$ cat src/rtl/clock_divide_meter_if.sv
// Measured divided clock plus the measurement results of clock_divide_meter.
interface clock_divide_meter_if #(
  parameter int CNT_W = 8
);
  logic             sig_in;
  logic [CNT_W-1:0] high_time;
  logic [CNT_W-1:0] low_time;
  logic [CNT_W:0]   period;
  logic [5:0]       div_factor;
  logic             factor_ok;
  logic             meas_valid;
  logic             locked;
  logic             stalled;

  modport master (
    input  sig_in,
    output high_time, low_time, period, div_factor,
    output factor_ok, meas_valid, locked, stalled
  );

  modport slave (
    output sig_in,
    input  high_time, low_time, period, div_factor,
    input  factor_ok, meas_valid, locked, stalled
  );
endinterface

$ cat src/rtl/clock_divide_meter.sv
// Measures high/low time and period of a looped-back divided clock and
// recovers the divide factor (half-period = factor + 2) that produced it.
module clock_divide_meter #(
  parameter int CNT_W   = 8,
  parameter int TIMEOUT = 200
) (
  input  logic                 clk,
  input  logic                 rst_n,
  clock_divide_meter_if.master bus
);

  localparam logic [1:0] WAIT_RISE = 2'd0;
  localparam logic [1:0] HIGH      = 2'd1;
  localparam logic [1:0] LOW       = 2'd2;

  localparam logic [CNT_W-1:0] CNT_MAX = {CNT_W{1'b1}};
  localparam logic [CNT_W-1:0] TMO     = CNT_W'(TIMEOUT);
  localparam logic [CNT_W-1:0] ONE     = CNT_W'(1);
  localparam logic [CNT_W-1:0] H_MIN   = CNT_W'(2);
  localparam logic [CNT_W-1:0] H_MAX   = CNT_W'(65);

  logic             s1, s2, s3;
  logic             rise_s, fall_s, strobe, timeout;
  logic [1:0]       state;
  logic [CNT_W-1:0] cnt;
  logic [CNT_W-1:0] high_cap;
  logic [CNT_W:0]   prev_period;
  logic             have_prev;
  logic [CNT_W:0]   new_period;
  logic [5:0]       div_next;
  logic             ok_next;
  logic             lock_next;

  logic [CNT_W-1:0] high_time_r;
  logic [CNT_W-1:0] low_time_r;
  logic [CNT_W:0]   period_r;
  logic [5:0]       div_factor_r;
  logic             factor_ok_r;
  logic             meas_valid_r;
  logic             locked_r;
  logic             stalled_r;

  assign rise_s  = s2 & ~s3;
  assign fall_s  = ~s2 & s3;
  assign strobe  = rise_s | fall_s;
  // A strobe landing on the timeout cycle takes priority over the stall.
  assign timeout = ~strobe && (cnt == TMO);

  assign new_period = {1'b0, high_cap} + {1'b0, cnt};
  assign ok_next    = (high_cap == cnt) && (high_cap >= H_MIN) && (high_cap <= H_MAX);
  assign lock_next  = have_prev && (new_period == prev_period);

  always_comb begin
    div_next = 6'd0;
    if (high_cap > H_MAX)
      div_next = 6'd63;
    else if (high_cap >= H_MIN)
      div_next = 6'(high_cap - H_MIN);
  end

  always_ff @(posedge clk) begin
    if (!rst_n) begin
      s1           <= 1'b0;
      s2           <= 1'b0;
      s3           <= 1'b0;
      state        <= WAIT_RISE;
      cnt          <= '0;
      high_cap     <= '0;
      prev_period  <= '0;
      have_prev    <= 1'b0;
      high_time_r  <= '0;
      low_time_r   <= '0;
      period_r     <= '0;
      div_factor_r <= '0;
      factor_ok_r  <= 1'b0;
      meas_valid_r <= 1'b0;
      locked_r     <= 1'b0;
      stalled_r    <= 1'b0;
    end else begin
      s1           <= bus.sig_in;
      s2           <= s1;
      s3           <= s2;
      meas_valid_r <= 1'b0;

      if (strobe || timeout)
        cnt <= ONE;
      else if (cnt != CNT_MAX)
        cnt <= cnt + ONE;

      case (state)
        WAIT_RISE: if (rise_s) state <= HIGH;
        HIGH: begin
          if (fall_s) begin
            high_cap <= cnt;
            state    <= LOW;
          end
        end
        LOW: begin
          if (rise_s) begin
            high_time_r  <= high_cap;
            low_time_r   <= cnt;
            period_r     <= new_period;
            div_factor_r <= div_next;
            factor_ok_r  <= ok_next;
            locked_r     <= lock_next;
            prev_period  <= new_period;
            have_prev    <= 1'b1;
            meas_valid_r <= 1'b1;
            stalled_r    <= 1'b0;
            state        <= HIGH;
          end
        end
        default: state <= WAIT_RISE;
      endcase

      // Stall drops lock history but keeps the last measurement on the outputs.
      if (timeout) begin
        stalled_r <= 1'b1;
        locked_r  <= 1'b0;
        have_prev <= 1'b0;
        state     <= WAIT_RISE;
      end
    end
  end

  assign bus.high_time  = high_time_r;
  assign bus.low_time   = low_time_r;
  assign bus.period     = period_r;
  assign bus.div_factor = div_factor_r;
  assign bus.factor_ok  = factor_ok_r;
  assign bus.meas_valid = meas_valid_r;
  assign bus.locked     = locked_r;
  assign bus.stalled    = stalled_r;

endmodule

$ cat src/flat_wrapper.sv
// flat-port wrapper written by rule: the top's interface ports become plain ports
module clock_divide_meter_flat 
#(
  parameter int CNT_W   = 8,
  parameter int TIMEOUT = 200
)
  (clk, rst_n, bus_sig_in, bus_high_time, bus_low_time, bus_period, bus_div_factor, bus_factor_ok, bus_meas_valid, bus_locked, bus_stalled);
  clock_divide_meter_if #(.CNT_W(CNT_W)) bus_i ();
  input  logic clk;
  input  logic rst_n;
  input wire logic [$bits(bus_i.sig_in)-1:0] bus_sig_in;
  output wire logic [$bits(bus_i.high_time)-1:0] bus_high_time;
  output wire logic [$bits(bus_i.low_time)-1:0] bus_low_time;
  output wire logic [$bits(bus_i.period)-1:0] bus_period;
  output wire logic [$bits(bus_i.div_factor)-1:0] bus_div_factor;
  output wire logic [$bits(bus_i.factor_ok)-1:0] bus_factor_ok;
  output wire logic [$bits(bus_i.meas_valid)-1:0] bus_meas_valid;
  output wire logic [$bits(bus_i.locked)-1:0] bus_locked;
  output wire logic [$bits(bus_i.stalled)-1:0] bus_stalled;
  assign bus_i.sig_in = bus_sig_in;
  assign bus_high_time = bus_i.high_time;
  assign bus_low_time = bus_i.low_time;
  assign bus_period = bus_i.period;
  assign bus_div_factor = bus_i.div_factor;
  assign bus_factor_ok = bus_i.factor_ok;
  assign bus_meas_valid = bus_i.meas_valid;
  assign bus_locked = bus_i.locked;
  assign bus_stalled = bus_i.stalled;
  clock_divide_meter #(.CNT_W(CNT_W), .TIMEOUT(TIMEOUT)) u_core (.clk(clk), .rst_n(rst_n), .bus(bus_i));
endmodule
$ cat config.mk
export PLATFORM = ihp-sg13g2
export DESIGN_NAME = clock_divide_meter_flat
export DESIGN_NICKNAME = d
export VERILOG_FILES = /design/src/rtl/clock_divide_meter_if.sv /design/src/rtl/clock_divide_meter.sv /design/src/flat_wrapper.sv
export SDC_FILE = /design/constraint.sdc
export NUM_CORES = 1
export LEC_CHECK = 0
export BUFFER_PORTS_ARGS = -buffer_cell sg13g2_buf_2
export CORE_MARGIN = 20
export CORE_UTILIZATION = 49
export DETAILED_ROUTE_END_ITERATION = 8
export GPL_ROUTABILITY_DRIVEN = 0
export PLACE_DENSITY_LB_ADDON = 0.25
export RECOVER_POWER = 25
export SKIP_LAST_GASP = 1
export SYNTH_ARGS = -nofsm -noshare
export SYNTH_HDL_FRONTEND = slang
export SYNTH_SLANG_ARGS = --single-unit
export TNS_END_PERCENT = 10
$ cat constraint.sdc
create_clock -name clk -period 1.3 [get_ports clk]
set_input_delay 0.26 -clock clk [delete_from_list [all_inputs] [get_ports clk]]
set_output_delay 0.26 -clock clk [all_outputs]
set_load 0.01 [all_outputs]
# After elaboration in Yosys (flattened, before gate mapping)
# Cells that the tools add are included.
[word_totals]
mem_bits_rw = 0
latchBits = 0
regBits = 57
rom_bits = 0
out_inout_bits = 35
memories = 0
[classes]
n_div = 0
n_mul = 0
order_cmp = 3
muxes = 11
bitwise = 7
n_shift = 0
add_sub_neg = 3
n_eq_ne = 8
reduce_logical = 17
[ops]
columns = ["cell", "count"]
rows = [
  ["$mux W6", 2],
  ["$reduce_and A2 Y1", 5],
  ["$add A8 B8 Y9", 1],
  ["$eq A9 B9 Y1", 1],
  ["$add A8 B1 Y8 const B", 1],
  ["$eq A8 B8 Y1", 1],
  ["$eq A8 B8 Y1 const B", 1],
  ["$ge A8 B2 Y1 const B", 1],
  ["$gt A8 B7 Y1 const B", 1],
  ["$le A8 B7 Y1 const B", 1],
  ["$ne A8 B8 Y1 const B", 1],
  ["$mux W1", 6],
  ["$reduce_bool A2 Y1", 3],
  ["$reduce_or A2 Y1", 3],
  ["$sub A6 B2 Y6 const B", 1],
  ["$logic_and A1 B1 Y1", 4],
  ["$mux W2", 2],
  ["$ne A2 B1 Y1 const B", 2],
  ["$not A1 Y1", 4],
  ["$pmux W2 S2", 1],
  ["$and A1 B1 Y1", 2],
  ["$eq A2 B1 Y1 const B", 1],
  ["$eq A2 B2 Y1 const B", 1],
  ["$logic_not A2 Y1", 1],
  ["2 further kinds", 2],
]

# Depth between registers and ports, before layout
# Gate-level depths: netlist (run 1).
[logic_depth]
depth_word = 7
mapped_depth = 10
ltp_nobuf = 8

# Worst setup path after synthesis (run 1)
# Ideal clock, no wire load.
[synth_timing]
path_type = "flip-flop to flip-flop"
startpoint = "register u_core.cnt[0]"
endpoint = "register u_core.locked_r, in the netlist u_core.bus.locked"
path_buffers = 0
slack_ps = -121
required_time_ps = 1171
arrival_ps = 1292
synth_period_minus_slack_ps = 1421
setup_time_ps = 129
stages_incl_launch_ff = 9
cell_sequence = "dfrbpq_1 -> and2_2 -> a221oi_1 -> o21ai_1 -> nand3b_1 -> o21ai_1 -> xnor2_1 -> nand4_1 -> o21ai_1"
[synth_between]
elab_chain_cells = 3
elab_cells_between_ends = 6
[synth_rtl]
columns = ["element", "line_no", "text"]
rows = [
  ["start: declaration", "clock_divide_meter.sv:25", "logic [CNT_W-1:0] cnt;"],
  ["start signal: assignment", "clock_divide_meter.sv:88", "cnt <= cnt + ONE;"],
  ["$add A8 B8 Y9 / $eq A8 B8 Y1 (equally long branches)", "clock_divide_meter.sv:49, clock_divide_meter.sv:47", ""],
  ["$eq A9 B9 Y1 / $logic_and A1 B1 Y1 (equally long branches)", "clock_divide_meter.sv:51, clock_divide_meter.sv:47", ""],
  ["$logic_and A1 B1 Y1 / $reduce_or A2 Y1 (equally long branches)", "--", ""],
  ["end signal: assignment", "clock_divide_meter.sv:105", "locked_r <= lock_next;"],
  ["end: declaration", "clock_divide_meter.sv:40", "logic locked_r;"],
]
# Several ways; a longest one is shown, not always the timed one.
# A chain may end at the register's enable or synchronous reset.

# Worst setup path after layout (run 1)
# Same ends and word-level chain as after synthesis.

==> results of run 1 <==
-- cell type report --
type,count,share of cell area [%]
clock buffers,17,5.438
clock inverters,7,0.5287
inverters,12,0.9063
multi-input cells,267,35.85
flip-flops and latches,57,38.77
tie cells,57,5.740
repair buffers,118,12.76
-- through the flow --
stage / hold WS, ps / TNS (ps) / utilization (%) / power [mW] / std cells
after global routing: 64.58 / -1636 / 65.97 / 4.074 / 535
after global placement: 252.7 / -119.5 / 61.90 / 2.507 / 508
after CTS: 77.13 / -388.9 / 66.23 / 3.980 / 535
final: 87.43 / -520.7 / 65.97 / 3.955 / 535
after detailed placement: 261.0 / -289.2 / 61.90 / 2.509 / 508
after floorplan: 249.0 / -92.10 / - / 2.486 / 421
-- how the worst min path moves through the flow --
stage | from | endpoint
after global placement | u_core.s1$_SDFF_PN0_ | u_core.s2$_SDFF_PN0_
final | bus_sig_in | u_core.s1$_SDFF_PN0_
after global routing | bus_sig_in | u_core.s1$_SDFF_PN0_
after floorplan | u_core.s1$_SDFF_PN0_ | u_core.s2$_SDFF_PN0_
after detailed placement | u_core.s1$_SDFF_PN0_ | u_core.s2$_SDFF_PN0_
after CTS | bus_sig_in | u_core.s1$_SDFF_PN0_
-- per-layer routing --
| layer | share of wire, % | track usage (%) | up-vias | wire (um) |
|---|---|---|---|---|
| Metal3 | 41 | 10.72 | 87 | 4371 |
| Metal1 | - | - | 1528 | - |
| Metal2 | 54 | 17.95 | 1185 | 5788 |
| Metal4 | 5.3 | 0.1066 | 0 | 568 |
| Metal5 | 0 | 0 | - | 0 |
-- registers in the layout (all words and copies together) (netlist names) --
register               flops
u_core.prev_period         9
u_core.bus.high_time       8
u_core.bus.low_time        8
u_core.cnt                 8
u_core.high_cap            8
u_core.bus.div_factor      6
u_core.state               2
u_core.bus.factor_ok       1
u_core.bus.locked          1
u_core.bus.meas_valid      1
u_core.bus.stalled         1
u_core.have_prev           1
u_core.s1                  1
u_core.s2                  1
u_core.s3                  1
-- cell usage in the layout, fill, tap and decap left out --
| master | instances |
|---|---|
| a21oi_1 | 42 |
| a221oi_1 | 2 |
| a22oi_1 | 2 |
| and2_1 | 23 |
| and2_2 | 1 |
| and3_1 | 3 |
| buf_1 | 86 |
| buf_2 | 31 |
| buf_4 | 2 |
| buf_8 | 16 |
| dfrbpq_1 | 56 |
| dfrbpq_2 | 1 |
| inv_1 | 19 |
| mux2_1 | 8 |
| nand2_1 | 58 |
| nand2b_1 | 6 |
| nand3_1 | 5 |
| nand3b_1 | 2 |
| nand4_1 | 6 |
| nor2_1 | 25 |
| nor2b_1 | 7 |
| nor3_1 | 11 |
| nor4_1 | 4 |
| nor4_2 | 2 |
| o21ai_1 | 22 |
| or2_1 | 8 |
| or3_1 | 1 |
| tiehi | 57 |
| xnor2_1 | 20 |
| xor2_1 | 9 |
-- critical path, cell delays in order, from the launching register on --
cell      delay [ps]
dfrbpq_2         190
and2_2           100
a221oi_1          60
buf_2            110
o21ai_1          100
nand3b_1         120
buf_1            100
buf_1             70
o21ai_1          140
xnor2_1          130
nand4_1          130
o21ai_1          100
-- where the power goes --
part,internal [mW],switching [mW]
logic,0.0309,0.0667
registers,2.39,0.00379
clock network,0.941,0.526
-- what timing repair did --
item	CTS	global route
endpoints found under the setup margin	5	15
pin swaps	3	0
gates resized for setup	2	0
endpoints found under the hold margin	0	0
setup buffers	3	0
-- kinds of logic (layout without fill, tap and decap cells) --
logic type	Yosys count	count (layout)	synth area share [%]
compound gates	68	68	11.11
xor+xnor	29	29	7.410
buf+inv	40	154	5.621
flops	57	57	49.15
mux	8	8	2.555
other cells	1	57	0.1278
simple gates	162	162	24.02
==> results.md, run 1 <==
* Hold path cells at 2
* CTS buffer count at 17
* Worst slew pin tran at 306.8 ps
* Clk root buf: buf_4
* Synth area leader: dfrbpq_1
* Failing checks: fanout limit, setup timing
* Placed Area at 6762 um^2
* Clock Skews at 5.356 ps
* Core Area at 10920 um^2
* R2r startpoint: u_core.cnt[0]$_SDFFE_PN0P_
* Post-synthesis instance total at 365
* Clock Latency Late Sink at 330 ps
* First-pass GRT wire length at 17000 um
* Clock-pin slew on the worst setup and hold paths at 30 ps
* Synth cell count leaders: nand2_1, dfrbpq_1, a21oi_1, nor2_1, and2_1
* # setup viols final at 5
* Initial Util at 52.00%
* Initial DRT Pass Iterations at 4
* GRT Residual Overflow at 0
* End of the critical path: u_core.bus.locked$_SDFFE_PP0P_
* Worst hold-check path type: input port to flop
* Rel. slew slack at 87.77%
* Most frequent cell after synthesis: nand2_1
* Post-route setup slack at -163.8 ps
* Starting DRT DRC Count at 181
* Hold-fix buffers, CTS at 0
* Endpoints failing hold at 0
* Crit path arrival time at 1670 ps
* Routed WL per cell at 20.05 um
* Yosys cell types at 28
* Synth top area cells: dfrbpq_1, nand2_1, a21oi_1
* Cell leakage power at 262.7 nW
* CP startpoint: u_core.cnt[0]$_SDFFE_PN0P_
* YS warnings at 1
* Vias in the first global route at 2834
* CTS tree: built
* VDD IR-drop max at 5.119 mV
* Endpoint class of the critical path: flop
* Worst-path maximum fanout at 4
* Post-synthesis sequential area ratio at 49.15%
* CP required at 1500 ps
* Largest net degree at the start of global routing at 17
* Fin crit period at 1464 ps
* Reg2Reg Depth at 11
* Crit share post-route at 112.6%
* Seq. cell area at 2794 um^2
* Max-fanout violation count at 1
* Pwr dens at 548.9 nW/um^2
* Rows at 27
* All-Layer GR Usage at 6.968%
* Startpoint Class: flop
* Maxcap violations at 0
* Area growth from synthesis to layout at 26.86%
* F_max at 0.6831 GHz
* Avg Vias per Cell at 5.234
* Chip Width at 147.7 um
* Final ANT Viol Nets at 0
* WL final at 10730 um
* Clk sink count at 57
* Design area at 7207 um^2
* Initial antenna violation count at 0
* Status: finished, violations left
* Pre-CTS setup slack at -170.0 ps
* Fraction of layout cells with a size suffix above 1 at 9.907%
* Number of vias in the routed layout at 2800
* RSZ-0062 raised after global routing: yes
* PortBufs at 37
* Well Taps at 0
* R2R Setup Slk at -160 ps
* Post-DP HPWL at 8534 um
* RR Endpoint: u_core.bus.locked$_SDFFE_PP0P_
* Synthesized area at 5681 um^2
* CP Class: flop to flop
* CTS Buffer Depth at 2
* Die area at 21810 um^2
* H-tree Lvls at 4
* Die height at 147.7 um
* Residual DRC at 0
* #FFs+latches synth at 57
* I/O pin cnt at 38
* Synth Flop Type: dfrbpq_1
* Syn avg cell area at 15.56 um^2
* Top cell type's share of synthesized area at 49.15%
* Total Nets Final at 533
* Fillers at 579
* Max-slew violation count at 0
* Diode count at 0
* Area of the multi-input gates at 2584 um^2
Note: power is estimated with default switching activity, not from simulation.
==> inputs of run 2 (changes only) <==
--- a/config.mk
+++ b/config.mk
@@ -8,10 +8,12 @@
 export BUFFER_PORTS_ARGS = -buffer_cell sg13g2_buf_2
 export CORE_MARGIN = 20
 export CORE_UTILIZATION = 49
+export CTS_BUF_LIST = sg13g2_buf_4
 export DETAILED_ROUTE_END_ITERATION = 8
 export GPL_ROUTABILITY_DRIVEN = 0
 export PLACE_DENSITY_LB_ADDON = 0.25
 export RECOVER_POWER = 25
+export SETUP_SLACK_MARGIN = 0.1
 export SKIP_LAST_GASP = 1
 export SYNTH_ARGS = -nofsm -noshare
 export SYNTH_HDL_FRONTEND = slang
==> run 2 against run 1 <==
  * The flow still finishes with violations (fanout limit, setup timing)
  * Flip-flop and latch count unchanged
  * Final area down 1.9%
  * Power down 14%
  * Final cell count up 0.19%
  * Critical path depth up 1
  * Die area unchanged
  * Clock skew up 6.7 ps
  * Register-to-register slack worse by 70 ps
  * Maximum frequency down 4.3%
  * First-iteration DRC count up 2.2%
  * Worst setup slack worse by 65 ps
  * Critical endpoint unchanged
==> results.md, run 2 (synthesis results as in run 1) <==
* Slowest cell on the critical path: dfrbpq_2
* Cell breakdown of the critical path: and2_2 > a221oi_1 > buf_2 > o21ai_1 > nand3b_1 > buf_1 > a221oi_1 > buf_2 > buf_1 > nor4_2 > nor4_2 > o21ai_1
* GR Util Metal4 at 0% (-0.11 points)
* PortBufs at 37 (unchanged)
* Chip Width at 147.7 um (unchanged)
* Total Nets Final at 534 (+0.19%)
* Number of cells after detailed placement at 508 (unchanged)
* Fin crit period at 1529 ps (+65.28 ps)
* Initial Util at 52.00% (unchanged)
* Core Area at 10920 um^2 (unchanged)
* Endpoints failing hold at 0 (unchanged)
* H-tree Lvls at 4 (unchanged)
* CP Class: flop to flop
* Rows at 27 (unchanged)
* Max reg flops at 9 (unchanged)
* Placed Area at 6762 um^2 (unchanged)
* Max-fanout violation count at 1 (unchanged)
* CTS tree: built
* WL Metal4 at 486 um (-14%)
* RSZ-0062 raised after global routing: yes
* Post-route setup slack at -229.1 ps (-65.28 ps)
* WL Metal3 at 4397 um (+0.59%)
* Worst slew pin tran at 303.4 ps (-3.388 ps)
* Diode count at 0 (unchanged)
* Failing checks: fanout limit, setup timing
* Crit share post-route at 117.6% (+5.0 points)
* Most frequent cells in the layout: buf_1, nand2_1, tiehi, dfrbpq_1, a21oi_1
* Final Util at 64.74% (-1.2 points)
* Cell leakage power at 264.4 nW (+0.65%)
* Hold-fix buffers, CTS at 0 (unchanged)
* Startpoint Class: flop
* Area growth from synthesis to layout at 24.50%
* Routed WL per cell at 19.90 um (-0.77%)
* GRT Residual Overflow at 0 (unchanged)
* Hold_ws at 138.2 ps (+50.75 ps)
* Well Taps at 0 (unchanged)
* Wl on Metal2 at 5780 um (-0.14%)
* WL final at 10660 um (-0.59%)
* CTS Buffer Depth at 2 (unchanged)
* Residual DRC at 0 (unchanged)
* Maxcap violations at 0 (unchanged)
* Gr busiest metal: Metal2
* Clock Skews at 12.03 ps (+6.672 ps)
* Initial antenna violation count at 0 (unchanged)
* Endpoint class of the critical path: flop
* Most flops, register: u_core.prev_period
* Avg Vias per Cell at 5.257 (+0.46%)
* Pwr dens at 481.9 nW/um^2 (-12%)
* Initial DRT Pass Iterations at 4 (unchanged)
* CTS buffer count at 17 (unchanged)
* Worst hold-check path type: input port to flop
* Power Total at 3.408 mW (-14%)
* Clk sink count at 57 (unchanged)
* F_max at 0.6540 GHz (-4.3%)
* Number of vias in the routed layout at 2818 (+0.64%)
* Clock Latency Late Sink at 280 ps (-50 ps)
* VDD IR-drop max at 5.089 mV (-0.59%)
* Leading cell type in the layout, fill and taps excluded: buf_1
* Metal2 Use GR at 17.88% (-0.064 points)
* Final ANT Viol Nets at 0 (unchanged)
* I/O pin cnt at 38 (unchanged)
* # setup viols final at 8 (+3)
* CP required at 1460 ps (-40 ps)
* Fillers at 600 (+3.6%)
* Max incr delay on CP at 190 ps (about the same)
* Metal3 global-route usage at 10.69% (-0.032 points)
* Crit path arrival time at 1690 ps (+20 ps)
* Fraction of layout cells with a size suffix above 1 at 10.26% (+0.35 points)
* First-pass GRT wire length at 16910 um (-0.51%)
* Clock-pin slew on the worst setup and hold paths at 40 ps (about the same)
* Design area at 7073 um^2 (-1.9%)
* Starting DRT DRC Count at 185 (+2.2%)
* Post-DP HPWL at 8534 um (unchanged)
* Status: finished, violations left
* Largest net degree at the start of global routing at 17 (unchanged)
* Die area at 21810 um^2 (unchanged)
* Worst-path maximum fanout at 6 (+2)
* Clk root buf: buf_4
* All-Layer GR Usage at 6.922% (-0.046 points)
* Rel. slew slack at 87.90% (+0.14 points)
* Final non-filler cell total at 536 (+0.19%)
* Die height at 147.7 um (unchanged)
* Max-slew violation count at 0 (unchanged)
* Vias in the first global route at 2805 (-1.0%)
## run 2: worst max-delay path: cells and delay by family (launching register included)
kind	cells	cell delay, ps
buf+inv	4	460
simple gates	4	390
compound gates	4	380
flops	1	190
## run 2: per-layer routing
layer   share of wire, %  vias up
Metal1                 -     1532
Metal2                54     1209
Metal3                41       77
Metal4               4.6        0
Metal5                 0        -
## run 2: per-stage QoR
stage	setup TNS, ps	setup slack [ps]
floorplan	-92.10	-86.13
detailed placement	-289.2	-170.0
finish	-768.9	-229.1
global route	-1745	-331.0
global placement	-119.5	-78.77
CTS	-386.5	-137.6
## run 2: report_power, final
| group | internal (mW) | switching, mW |
|---|---|---|
| Combinational | 0.0309 | 0.0664 |
| Sequential | 2.38 | 0.00375 |
| Clock | 0.490 | 0.434 |
| Total | 2.90 | 0.504 |
## run 2: what timing repair did
action	CTS	global route
endpoints found under the setup margin	16	31
resized for setup	2	2
setup buffers	3	1
pin swaps	3	6
gates cloned	0	0
## run 2: final cells by class
cell class              count  area [um^2]  area share [%]
clock inverters             7        38.10          0.5387
clock buffers              17        246.8           3.489
tie cells                  57        413.7           5.849
inverters                  12        65.32          0.9236
multi-input cells         267         2584           36.53
flip-flops and latches     57         2796           39.53
repair buffers            119        929.0           13.13
## run 2: path summary, 6_finish.rpt
check	slack, ps	to	start	cells after the start
worst max-delay path	-230	u_core.bus.locked$_SDFFE_PP0P_	u_core.cnt[0]$_SDFFE_PN0P_	12
worst min-delay path	140	u_core.s1$_SDFF_PN0_	bus_sig_in	2
worst max register to register	-230	u_core.bus.locked$_SDFFE_PP0P_	u_core.cnt[0]$_SDFFE_PN0P_	12
worst min register to register	270	u_core.s2$_SDFF_PN0_	u_core.s1$_SDFF_PN0_	1
==> inputs of run 3 (changes only) <==
--- a/config.mk
+++ b/config.mk
@@ -6,6 +6,7 @@
 export NUM_CORES = 1
 export LEC_CHECK = 0
 export BUFFER_PORTS_ARGS = -buffer_cell sg13g2_buf_2
+export CORE_ASPECT_RATIO = 1.4
 export CORE_MARGIN = 20
 export CORE_UTILIZATION = 49
 export CTS_BUF_LIST = sg13g2_buf_4
==> run 3 against run 2 <==
  * Critical path depth is 1 lower
  * The flow still finishes with violations (fanout limit, setup timing)
  * Global-route usage is 0.44 points higher
  * Critical endpoint unchanged
  * Critical path type unchanged
  * Utilization is 0.74 points higher
  * Sequential share of layout area is 0.59 points lower
  * Via count is 2.2% higher
  * Clock power is 4.5% higher
  * Count of clock-buffer cells in the layout stayed put
  * Highest routed layer unchanged
==> results.md, run 3 (synthesis results as in run 1) <==
* Number of vias in the routed layout at 2881 (+2.2%)
* R2r startpoint: u_core.cnt[0]$_SDFFE_PN0P_
* Reg2Reg Depth at 11 (-1)
* RR Endpoint: u_core.bus.locked$_SDFFE_PP0P_
* Rel. slew slack at 88.48% (+0.58 points)
* Area of the multi-input gates at 2573 um^2 (-0.42%)
* Most frequent cells in the layout: buf_1, nand2_1, tiehi, dfrbpq_1, a21oi_1
* Cell leakage power at 265.9 nW (+0.58%)
* Endpoints failing hold at 0 (unchanged)
* Residual DRC at 0 (unchanged)
* Failing checks: fanout limit, setup timing
* Most flops, register: u_core.prev_period
* Placed Area at 6824 um^2 (+0.91%)
* Core Area at 10970 um^2 (+0.45%)
* Worst Hold Path EP: u_core.s1$_SDFF_PN0_
* GRT Residual Overflow at 0 (unchanged)
* Vias in the first global route at 2869 (+2.3%)
* Clock Latency Late Sink at 280 ps (about the same)
* Routed WL per cell at 20.17 um (+1.4%)
* Die area at 21930 um^2 (+0.56%)
* Initial antenna violation count at 0 (unchanged)
* PortBufs at 37 (unchanged)
* Endpoint class of the critical path: flop
* Initial DRT Pass Iterations at 4 (unchanged)
* Max-slew violation count at 0 (unchanged)
* Rows at 32 (+19%)
* Total Nets Final at 540 (+1.1%)
* Leading cell type in the layout, fill and taps excluded: buf_1
* CTS buffer count at 17 (unchanged)
* Power Total at 3.457 mW (+1.4%)
* Post-DP HPWL at 8878 um (+4.0%)
* CP Class: flop to flop
* Post-route setup slack at -213.8 ps (+15.32 ps)
* Hold path cells at 2 (unchanged)
* Setup TNS at -796.6 ps (-27.64 ps)
* Hold-fix buffers, CTS at 0 (unchanged)
* Hold path start: bus_sig_in
* Maxcap violations at 0 (unchanged)
* WL final at 11090 um (+4.0%)
* Crit path arrival time at 1680 ps (about the same)
* Avg Vias per Cell at 5.238 (-0.37%)
* CTS tree: built
* Seq. cell area at 2798 um^2 (about the same)
* Clock-pin slew on the worst setup and hold paths at 50 ps (about the same)
* Clk root buf: buf_4
* Diode count at 0 (unchanged)
* Fin crit period at 1514 ps (-15.32 ps)
* Area growth from synthesis to layout at 26.48%
* Largest net degree at the start of global routing at 17 (unchanged)
* Startpoint Class: flop
* Die height at 167.4 um (+13%)
* Max reg flops at 9 (unchanged)
* Clock Skews at 10.37 ps (-1.657 ps)
* Status: finished, violations left
* Starting DRT DRC Count at 168 (-9.2%)
* RSZ-0062 raised after global routing: yes
* Chip Width at 131 um (-11%)
* Final Util at 65.48% (+0.74 points)
* H-tree Lvls at 4 (unchanged)
* F_max at 0.6606 GHz (+1.0%)
* Worst-path maximum fanout at 5 (-1)
* Clk sink count at 57 (unchanged)
* First-pass GRT wire length at 17930 um (+6.0%)
* # setup viols final at 12 (+4)
* Crit share post-route at 116.4% (-1.2 points)
* Pwr dens at 481.2 nW/um^2 (-0.15%)
* Design area at 7185 um^2 (+1.6%)
* Initial Util at 51.77% (-0.23 points)
* Worst hold-check path type: input port to flop
* VDD IR-drop max at 6.118 mV (+20%)
* Hold_ws at 132.5 ps (-5.705 ps)
* Worst slew pin tran at 288.8 ps (-14.56 ps)
* All-Layer GR Usage at 7.361% (+0.44 points)
* Final ANT Viol Nets at 0 (unchanged)
* I/O pin cnt at 38 (unchanged)
* Well Taps at 0 (unchanged)
* R2R Setup Slk at -210 ps (+20 ps)
* Fraction of layout cells with a size suffix above 1 at 10.73% (+0.47 points)
* Fillers at 590 (-1.7%)
* Max-fanout violation count at 1 (unchanged)
* CTS Buffer Depth at 2 (unchanged)
* CP required at 1470 ps (about the same)
## run 3: cell types whose count changed in the layout (fill, tap and decap cells not counted), moves of 2 or more
cell,change
nor4_2,-2
buf_1,+3
inv_1,+8
nor4_1,+2
buf_8,+2
## run 3: worst max path at each step
stage / cells after the start / to / startpoint / slack [ps]
after detailed placement: 9 / u_core.bus.locked$_SDFFE_PP0P_ / u_core.high_cap[0]$_SDFFE_PN0P_ / -200
after CTS: 9 / u_core.bus.locked$_SDFFE_PP0P_ / u_core.high_cap[0]$_SDFFE_PN0P_ / -200
after global routing: 9 / u_core.bus.locked$_SDFFE_PP0P_ / u_core.high_cap[0]$_SDFFE_PN0P_ / -330
final: 11 / u_core.bus.locked$_SDFFE_PP0P_ / u_core.cnt[0]$_SDFFE_PN0P_ / -210
after floorplan: 10 / u_core.bus.locked$_SDFFE_PP0P_ / u_core.cnt[1]$_SDFFE_PP0P_ / -90
after global placement: 9 / u_core.bus.locked$_SDFFE_PP0P_ / u_core.high_cap[0]$_SDFFE_PN0P_ / -160
## run 3: what timing repair did
item | in CTS | in global routing
pin swaps | 5 | 10
setup buffers | 2 | 3
endpoints found under the setup margin | 25 | 31
resized for setup | 3 | 3
## run 3: metal layers
| layer | GRT usage [%] | vias up | routed length (um) |
|---|---|---|---|
| Metal5 | 0 | - | 0 |
| Metal4 | 0 | 0 | 333 |
| Metal2 | 20.26 | 1265 | 6417 |
| Metal1 | - | 1557 | - |
| Metal3 | 10.45 | 59 | 4341 |
## run 3: power breakdown
group          internal (mW)  total (mW)  switching [mW]
sequential              2.38        2.39         0.00453
clock                  0.509       0.966           0.457
combinational         0.0348       0.104          0.0690
total                   2.93        3.46           0.530
## run 3: final cells by class
cell class	instances	share of cell area, %
clock inverter	15	1.136
sequential	57	38.94
clock buffer	17	3.434
tie	57	5.758
inverter	12	0.9091
multi-input combinational	267	35.81
timing repair buffer	125	14.02
## run 3: critical path, cell delays in order (launching register included)
cell and delay, ps:
dfrbpq_2 190, and2_2 100, a221oi_1 70, buf_2 120, o21ai_1 100, nand3b_1 120
a221oi_1 160, buf_2 140, buf_2 90, nor3_1 40, nor4_1 170, o21ai_1 90
## run 3: metrics by stage
step                      instances  worst slack, ps
after floorplan                 421           -86.13
after detailed placement        513           -201.7
final                           550           -213.8
after global routing            550           -333.8
after global placement          513           -159.3
after CTS                       547           -203.8
